### src/rtl/reset_pkg.sv
// reset_pkg: types and helpers shared by the reset sequencer and its timer.
//   seq_state_e : sequencer state encoding (HOLD, WAIT, RUN, FAULT)
//   clog2w()    : bit width needed to hold values 0..n-1 (never less than 1)
//   FAIL_W      : width of the failing-domain index
package reset_pkg;

    typedef enum logic [1:0] {
        ST_HOLD  = 2'd0,
        ST_WAIT  = 2'd1,
        ST_RUN   = 2'd2,
        ST_FAULT = 2'd3
    } seq_state_e;

    localparam int unsigned MAX_STAGES = 4;
    localparam int unsigned FAIL_W     = 2;

    function automatic int unsigned clog2w(input int unsigned n);
        int unsigned w;
        for (w = 1; (w < 32) && ((32'd1 << w) < n); w++) begin
        end
        return w;
    endfunction

endpackage

### src/rtl/seq_timer.sv
// seq_timer: shared hold/timeout cycle counter.
//   clk_i  : clock (rising edge)
//   rst_i  : synchronous active-high reset, clears the count
//   clr_i  : synchronous clear, wins over enable
//   en_i   : count up by one this cycle
//   term_i : terminal-count value to compare against
//   tc_o   : high while the current count equals term_i
module seq_timer #(
    parameter int unsigned WIDTH = 4
) (
    input  logic             clk_i,
    input  logic             rst_i,
    input  logic             clr_i,
    input  logic             en_i,
    input  logic [WIDTH-1:0] term_i,
    output logic             tc_o
);

    logic [WIDTH-1:0] count_q, count_d;

    always_comb begin
        count_d = count_q;
        if (clr_i) begin
            count_d = '0;
        end else if (en_i) begin
            count_d = count_q + 1'b1;
        end
    end

    always_ff @(posedge clk_i) begin
        if (rst_i) begin
            count_q <= '0;
        end else begin
            count_q <= count_d;
        end
    end

    assign tc_o = (count_q == term_i);

endmodule

### src/rtl/reset_sequencer.sv
// reset_sequencer: releases STAGES reset domains one at a time.
// All domains are held for HOLD_CYCLES, then domain 0 is released; each
// further domain is released once the previous one acknowledges. A missing
// Ack within TIMEOUT_CYCLES, or any Ack loss, latches FAULT until SoftReq or
// Reset.
//   Clk       : clock (rising edge)
//   Reset     : synchronous active-high reset, overrides everything
//   SoftReq   : one-cycle request to restart the sequence from HOLD
//   Ack       : per-domain ready level
//   StageRst  : per-domain active-high reset (registered)
//   Busy      : high in HOLD or WAIT (registered)
//   Done      : high in RUN (registered)
//   Fault     : high in FAULT (registered)
//   FailStage : domain index of the most recent fault (registered)
module reset_sequencer
    import reset_pkg::*;
#(
    parameter int unsigned STAGES         = 3,
    parameter int unsigned HOLD_CYCLES    = 16,
    parameter int unsigned TIMEOUT_CYCLES = 1024
) (
    input  logic              Clk,
    input  logic              Reset,
    input  logic              SoftReq,
    input  logic [STAGES-1:0] Ack,
    output logic [STAGES-1:0] StageRst,
    output logic              Busy,
    output logic              Done,
    output logic              Fault,
    output logic [1:0]        FailStage
);

    localparam int unsigned CNT_MAX =
        (HOLD_CYCLES > TIMEOUT_CYCLES) ? HOLD_CYCLES : TIMEOUT_CYCLES;
    localparam int unsigned CNT_W = clog2w(CNT_MAX);
    localparam logic [CNT_W-1:0] HOLD_TERM = CNT_W'(HOLD_CYCLES - 1);
    localparam logic [CNT_W-1:0] TOUT_TERM = CNT_W'(TIMEOUT_CYCLES - 1);
    localparam logic [1:0]       LAST_K    = 2'(STAGES - 1);

    seq_state_e        state_q, state_d;
    logic [1:0]        k_q, k_d;
    logic [FAIL_W-1:0] fail_q, fail_d;
    logic [STAGES-1:0] rst_q, rst_d;
    logic              busy_q, busy_d;
    logic              done_q, done_d;
    logic              fault_q, fault_d;

    logic              tmr_clr, tmr_en, tmr_tc;
    logic [CNT_W-1:0]  tmr_term;

    logic              ack_k;
    logic              low_lost, any_lost;
    logic [1:0]        low_idx, any_idx;

    seq_timer #(
        .WIDTH (CNT_W)
    ) u_timer (
        .clk_i  (Clk),
        .rst_i  (Reset),
        .clr_i  (tmr_clr),
        .en_i   (tmr_en),
        .term_i (tmr_term),
        .tc_o   (tmr_tc)
    );

    always_comb begin
        state_d  = state_q;
        k_d      = k_q;
        fail_d   = fail_q;
        tmr_clr  = 1'b0;
        tmr_en   = (state_q == ST_HOLD) || (state_q == ST_WAIT);
        tmr_term = (state_q == ST_HOLD) ? HOLD_TERM : TOUT_TERM;

        // Ack of the domain being waited on, lowest dropped Ack among the
        // already-released domains below K, and lowest dropped Ack overall.
        ack_k    = 1'b0;
        low_lost = 1'b0;
        low_idx  = '0;
        any_lost = 1'b0;
        any_idx  = '0;
        for (int unsigned j = 0; j < STAGES; j++) begin
            if (2'(j) == k_q) begin
                ack_k = Ack[j];
            end
            if (!Ack[j] && !any_lost) begin
                any_lost = 1'b1;
                any_idx  = 2'(j);
            end
            if (!Ack[j] && (2'(j) < k_q) && !low_lost) begin
                low_lost = 1'b1;
                low_idx  = 2'(j);
            end
        end

        case (state_q)
            ST_HOLD: begin
                if (tmr_tc) begin
                    state_d = ST_WAIT;
                    k_d     = '0;
                    tmr_clr = 1'b1;
                end
            end
            ST_WAIT: begin
                // A released domain losing Ack outranks progress; Ack on the
                // current domain outranks a timeout in the same cycle.
                if (low_lost) begin
                    state_d = ST_FAULT;
                    fail_d  = low_idx;
                end else if (ack_k) begin
                    if (k_q == LAST_K) begin
                        state_d = ST_RUN;
                    end else begin
                        k_d     = k_q + 2'd1;
                        tmr_clr = 1'b1;
                    end
                end else if (tmr_tc) begin
                    state_d = ST_FAULT;
                    fail_d  = k_q;
                end
            end
            ST_RUN: begin
                if (any_lost) begin
                    state_d = ST_FAULT;
                    fail_d  = any_idx;
                end
            end
            ST_FAULT: begin
            end
            default: begin
                state_d = ST_HOLD;
            end
        endcase

        if (SoftReq) begin
            state_d = ST_HOLD;
            k_d     = '0;
            tmr_clr = 1'b1;
        end

        // Outputs are decoded from the next state so they register on the
        // same edge as the state itself.
        rst_d   = '1;
        busy_d  = 1'b0;
        done_d  = 1'b0;
        fault_d = 1'b0;
        case (state_d)
            ST_HOLD: begin
                busy_d = 1'b1;
            end
            ST_WAIT: begin
                busy_d = 1'b1;
                for (int unsigned j = 0; j < STAGES; j++) begin
                    rst_d[j] = (2'(j) > k_d);
                end
            end
            ST_RUN: begin
                rst_d  = '0;
                done_d = 1'b1;
            end
            default: begin
                fault_d = 1'b1;
            end
        endcase
    end

    always_ff @(posedge Clk) begin
        if (Reset) begin
            state_q <= ST_HOLD;
            k_q     <= '0;
            fail_q  <= '0;
            rst_q   <= '1;
            busy_q  <= 1'b1;
            done_q  <= 1'b0;
            fault_q <= 1'b0;
        end else begin
            state_q <= state_d;
            k_q     <= k_d;
            fail_q  <= fail_d;
            rst_q   <= rst_d;
            busy_q  <= busy_d;
            done_q  <= done_d;
            fault_q <= fault_d;
        end
    end

    assign StageRst  = rst_q;
    assign Busy      = busy_q;
    assign Done      = done_q;
    assign Fault     = fault_q;
    assign FailStage = fail_q;

endmodule

### config.mk
export PLATFORM = ihp-sg13g2
export DESIGN_NAME = reset_sequencer
export DESIGN_NICKNAME = d
export VERILOG_FILES = /design/src/rtl/reset_pkg.sv /design/src/rtl/seq_timer.sv /design/src/rtl/reset_sequencer.sv
export SDC_FILE = /design/constraint.sdc
export NUM_CORES = 1
export LEC_CHECK = 0
export BUFFER_PORTS_ARGS = -buffer_cell sg13g2_buf_2
export CORE_ASPECT_RATIO = 0.7
export CORE_MARGIN = 20
export CORE_UTILIZATION = 35
export DETAILED_ROUTE_END_ITERATION = 8
export PLACE_DENSITY = 0.55
export SYNTH_ARGS = -nofsm -noshare
export SYNTH_HDL_FRONTEND = slang
export SYNTH_SLANG_ARGS = --single-unit
### constraint.sdc
create_clock -name Clk -period 1.45 [get_ports Clk]
set_clock_uncertainty 0.15 [all_clocks]
set_input_delay 0.145 -clock Clk [delete_from_list [all_inputs] [get_ports Clk]]
set_output_delay 0.145 -clock Clk [all_outputs]
set_load 0.05 [all_outputs]
==> results.sh, run 1 <==
export IMPL_nNetsFinal=186
export IMPL_crit_type="register to register"
export IMPL_drive_gt1_share_pct=15.00
export IMPL_grt_pass1_vias=1046
export IMPL_endpoint_kind="register"
export IMPL_antenna_found_initial=0
export IMPL_ys_warn_count=1
export IMPL_cts_setup_buffers=0
export IMPL_grt_overflow_total=0
export IMPL_cts_made_buffers=5
export IMPL_crit_arrival_ps=1250
export IMPL_dr_pass1_iters=4
export IMPL_synth_most_common_cell="dfrbpq_1"
export IMPL_routed_wl_metal4_um=87
export IMPL_via_count=1010
export IMPL_max_freq_mhz=741.5
export IMPL_multi_input_area_um2=1005
export IMPL_fp_dieW_um=134.2
export IMPL_grt_pass1_wl_um=5961
export IMPL_power_mw=1.116
export IMPL_cts_tree="built"
export IMPL_start_util_pct=38.37
export IMPL_drv_fanout=0
export IMPL_syn_area_um2=2172
export IMPL_h_tree_depth=2
export IMPL_crit_required_ps=1350
export IMPL_fin_crit_sh_pct=93.00
export IMPL_wl_metal3_um=1828
export IMPL_num_fill_cells=360
export IMPL_dp_cells=173
export IMPL_relSlewSlack_pct=86.55
export IMPL_final_util_pct=45.45
export IMPL_dieHeight_um=105.9
export IMPL_drcViolationCount=0
export IMPL_worstSetupStartpointType="register"
export IMPL_io_buffers=13
export IMPL_tapCellCount=0
export IMPL_synth_top_area_cell="dfrbpq_1"
export IMPL_avgViaCountPerCell=5.611
export IMPL_tightest_slew_ps=337.2
export IMPL_rsz0062_at_grt="false"
export IMPL_wirelength_um=3588
export IMPL_place_gp_congestion=0.4629
export IMPL_synthTopCellsByArea="dfrbpq_1 (50%), nor2_1 (6.0%), mux2_1 (4.2%)"
export IMPL_clock_sinks=22
export IMPL_cellLeakagePower_nw=198.0
export IMPL_synth_avg_cell_area_um2=16.21
export IMPL_layout_cells_non_filler=180
export IMPL_routedWlPerCell_um=19.93
export IMPL_status="finished clean"
export IMPL_final_antenna_net_count=0
export IMPL_synth_top_cells_by_count="dfrbpq_1 (22), nor2_1 (18), inv_1 (11)"
export IMPL_ff_latch_area_um2=1087
export IMPL_ir_drop_mv=2.321
export IMPL_drt_iter0_drc=78
export IMPL_synth_top_cell_area_share_pct=49.63
export IMPL_setup_slack_ps=101.4
export IMPL_fin_tns_setup_ps=0
export IMPL_clkTransAtPathRegs_ps=50
export IMPL_maxCapViolCount=0
export IMPL_antenna_cells=0
export IMPL_synthFlopType="dfrbpq_1"
export IMPL_grt_util_all_layers_pct=3.820
export IMPL_synth_seq_cells=22
export IMPL_hold_path_class="input port to register"
export IMPL_drv_slew=0
export IMPL_syn_inst=134
export IMPL_fin_crit_ps=1349
export IMPL_dp_hpwl_um=2737
export IMPL_synth_distinct_cells=26
export IMPL_insertion_delay_ps=190
export IMPL_root_buffer="buf_4"
export IMPL_core_um2=5661
export IMPL_post_place_ws_ps=80.38
export IMPL_worstPathMaxFanout=7
export IMPL_cts_path_max_buffers=2
export IMPL_hold_viol=0
export IMPL_grt_max_degree=9
export IMPL_ios=14
export IMPL_wl_metal2_um=1671
export IMPL_area_growth_pct=18.46
export IMPL_cellPowerDensity_nw_per_um2=433.6
export IMPL_die_area_um2=14210
export IMPL_synth_seq_area_share_pct=49.63
export IMPL_rows=16
export IMPL_finalSetupViolCount=0
[what timing repair did]
item                                    in CTS  in global routing
endpoints found under the setup margin       0                  8
hold endpoints to repair                     0                  0
gates resized for setup                      0                  5
hold buffers                                 0                  0
[power breakdown]
part	switching, mW	internal (mW)
Clock	0.142	0.131
Sequential	0.00167	0.805
Combinational	0.0239	0.0109
[layer usage]
layer   global-route usage, %  share of wire (%)  up-vias
Metal1                      -                  -      544
Metal2                  8.544                 47      440
Metal3                  6.919                 51       24
Metal4                      0                2.4        2
Metal5                      0              0.028        -
[worst paths after layout]
path	startpoint	end	slack (ps)	cells after the start
min	SoftReq	state_q[1]$_SDFF_PP0_	70	3
max reg2reg	u_timer.count_q[7]$_SDFFE_PP0P_	Fault$_SDFF_PP0_	100	6
max	u_timer.count_q[7]$_SDFFE_PP0P_	Fault$_SDFF_PP0_	100	6
min reg2reg	u_timer.count_q[0]$_SDFFE_PP0P_	u_timer.count_q[0]$_SDFFE_PP0P_	190	2
[worst max-delay path, cell delays in order, from the launching register on]
cell and delay (ps):
dfrbpq_2 220, and4_1 170, nand4_1 120, a221oi_1 220, o21ai_1 90, buf_2 120
nor3_1 120
[kinds of logic after synthesis]
family,synth area share [%]
AO/OA/AOI/OAI,8.682
XOR/XNOR,6.015
buffers and inverters,3.760
flip-flops,49.63
multiplexers,4.177
other,0.3342
AND/OR/NAND/NOR,27.40
[sequential cells by signal, summed over array words and instances (netlist names)]
signal and cells:
Fault 1, Busy 1, u_timer.count_q 10, state_q 2, k_q 2, StageRst 3, Done 1, FailStage 2
[per-stage QoR]
| stage | hold slack (ps) | cell area (um^2) |
|---|---|---|
| after floorplan | 137.2 | 2324 |
| after global placement | 176.6 | 2480 |
| after detailed placement | 171.5 | 2480 |
| after CTS | 56.03 | 2564 |
| after global routing | 69.65 | 2573 |
| final | 66.96 | 2573 |
[area by class of cell]
type,instances,area share [%]
multi-input combinational,98,39.07
timing repair buffer,20,6.911
clock inverter,2,0.4231
clock buffer,5,2.821
inverter,11,2.327
tie,22,6.206
sequential,22,42.24
[cells in the final DEF, fill, tap and decap left out, types with 6 or more instances in the layout]
cell and instances:
o21ai_1 7, nand2_1 10, buf_4 6, dfrbpq_1 17, buf_2 14, nor2_1 18, tiehi 22, nor2b_1 6
a21oi_1 6, inv_1 13
Power figures use the tool's default switching activity.
==> inputs of run 2 (changes only) <==
Settings changed: ABC_CLOCK_PERIOD_IN_PS set to 1450, CORE_MARGIN 20 to 30, GPL_TIMING_DRIVEN set to 0.
==> run 2 against run 1 <==
Combinational power decreased by 3%. Sequential share of layout area down 0.51 points. Worst hold slack lost 39 ps. Maximum frequency down 1.9%. Setup slack lost 26 ps. Routed wire length grew 0.42%. Via count is 1.4% lower. Die area grew 37%. Largest cell class unchanged.
==> results.sh, run 2 (synthesis gave the netlist of run 1 again) <==
export IMPL_status="finished clean"
export IMPL_post_place_ws_ps=-7.893
export IMPL_multi_input_area_um2=1016
export IMPL_clock_sinks=22
export IMPL_rows=17
export IMPL_antenna_cells=0
export IMPL_maxCapViolCount=0
export IMPL_ir_drop_mv=2.423
export IMPL_avgViaCountPerCell=5.533
export IMPL_num_fill_cells=378
export IMPL_dpl_cell_area_um2=2464
export IMPL_dr_pass1_iters=4
export IMPL_final_cell_mix="tiehi (22), dfrbpq_1 (20), nor2_1 (18)"
export IMPL_max_freq_mhz=727.5
export IMPL_layout_cells_non_filler=180
export IMPL_ff_latch_area_um2=1081
export IMPL_dp_hpwl_um=2840
export IMPL_cellPowerDensity_nw_per_um2=431.3
export IMPL_final_common_cell="tiehi"
export IMPL_dp_cells=171
export IMPL_grt_pass1_vias=1002
export IMPL_final_area_um2=2591
export IMPL_crit_arrival_ps=1300
export IMPL_cellLeakagePower_nw=222.4
export IMPL_path_cells="buf_4 > or2_1 > nand4_1 > a221oi_1 > o21ai_1 > buf_4 > mux2_1"
export IMPL_largest_reg_flops=10
export IMPL_crit_type="register to register"
export IMPL_drv_slew=0
export IMPL_wirelength_um=3603
export IMPL_cts_made_buffers=5
export IMPL_hold_path_class="input port to register"
export IMPL_root_buffer="buf_4"
export IMPL_area_growth_pct=19.30
export IMPL_grt_max_degree=9
export IMPL_routedWlPerCell_um=20.02
export IMPL_clkTransAtPathRegs_ps=40
export IMPL_die_area_um2=19410
export IMPL_finalSetupViolCount=0
export IMPL_worstSetupStartpointType="register"
export IMPL_fin_crit_ps=1375
export IMPL_hold_viol=0
export IMPL_power_mw=1.118
export IMPL_relSlewSlack_pct=90.30
export IMPL_place_gp_congestion=0.4915
export IMPL_final_antenna_net_count=0
export IMPL_worstPathMaxFanout=8
export IMPL_regMostFlops="u_timer.count_q"
export IMPL_tapCellCount=0
export IMPL_cts_path_max_buffers=2
export IMPL_worstReg2RegStart="state_q[1]$_SDFF_PP0_"
export IMPL_tightest_slew_ps=243.3
export IMPL_nNetsFinal=186
export IMPL_drv_fanout=0
export IMPL_fin_tns_setup_ps=0
export IMPL_h_tree_depth=2
export IMPL_hold_start="SoftReq"
export IMPL_antenna_found_initial=0
export IMPL_dieHeight_um=125.9
export IMPL_crit_required_ps=1380
export IMPL_drt_iter0_drc=29
export IMPL_crit_path_start="state_q[1]$_SDFF_PP0_"
export IMPL_fp_dieW_um=154.2
export IMPL_core_um2=6015
export IMPL_insertion_delay_ps=200
export IMPL_fin_crit_sh_pct=94.80
export IMPL_io_buffers=13
export IMPL_setup_slack_ps=75.46
export IMPL_rsz0062_at_grt="false"
export IMPL_drive_gt1_share_pct=14.44
export IMPL_cp_slowest_cell="a221oi_1"
export IMPL_slowest_delay_ps=240
export IMPL_drcViolationCount=0
export IMPL_start_util_pct=36.11
export IMPL_cts_tree="built"
export IMPL_hold_depth=3
export IMPL_endpoint_kind="register"
export IMPL_cp_common_cell="buf_4"
export IMPL_grt_pass1_wl_um=5932
export IMPL_grt_util_all_layers_pct=2.771
export IMPL_r2r_cells=7
export IMPL_grt_overflow_total=0
export IMPL_via_count=996
export IMPL_ios=14
==> run 2: path summary, 6_finish.rpt <==
check                                                        to  slack, ps
worst max-delay path                     StageRst[2]$_SDFF_PP1_         80
worst min-delay path                            Busy$_SDFF_PP1_         30
worst max register to register           StageRst[2]$_SDFF_PP1_         80
worst min register to register  u_timer.count_q[0]$_SDFFE_PP0P_        190
==> run 2: final cells by class <==
cell class | count | share of cell area, %
Buffer | 2 | 0.8403
Clock buffer | 5 | 2.801
Clock inverter | 2 | 0.4202
Inverter | 11 | 2.311
Multi-Input combinational cell | 98 | 39.22
Sequential cell | 22 | 41.74
Tie cell | 22 | 6.162
Timing Repair Buffer | 18 | 6.513
==> run 2: report_power, final <==
group	internal, mW	switching [mW]
registers	0.805	0.00145
clock network	0.131	0.146
logic	0.00999	0.0238
==> run 2: stage by stage <==
step	util, %	hold WS, ps
6_report	43.08	28.27
5_1_grt	43.08	27.99
4_1_cts	42.38	25.19
3_5_place_dp	40.97	172.6
3_3_place_gp	40.60	166.7
2_1_floorplan	-	137.2
==> run 2: timing repair <==
action | 4_1_cts | 5_1_grt
pin swaps | 1 | 3
resized for setup | 1 | 4
gates cloned | 0 | 0
setup endpoints to repair | 7 | 15
hold buffers | 0 | 0
setup buffers | 0 | 2
==> run 2: critical path, delay by kind of cell (launching register included) <==
kind | cells | cell delay [ps]
AOI/OAI and AO/OA | 2 | 340
buffers and inverters | 2 | 230
and+or+nand+nor | 2 | 220
DFF | 1 | 190
muxes | 1 | 140
==> run 2: routing by layer <==
metal,routed length (um),vias to the layer above,track usage (%)
Metal5,0,-,0
Metal4,72,0,0
Metal3,1680,21,4.481
Metal2,1850,434,6.886
Metal1,-,541,-
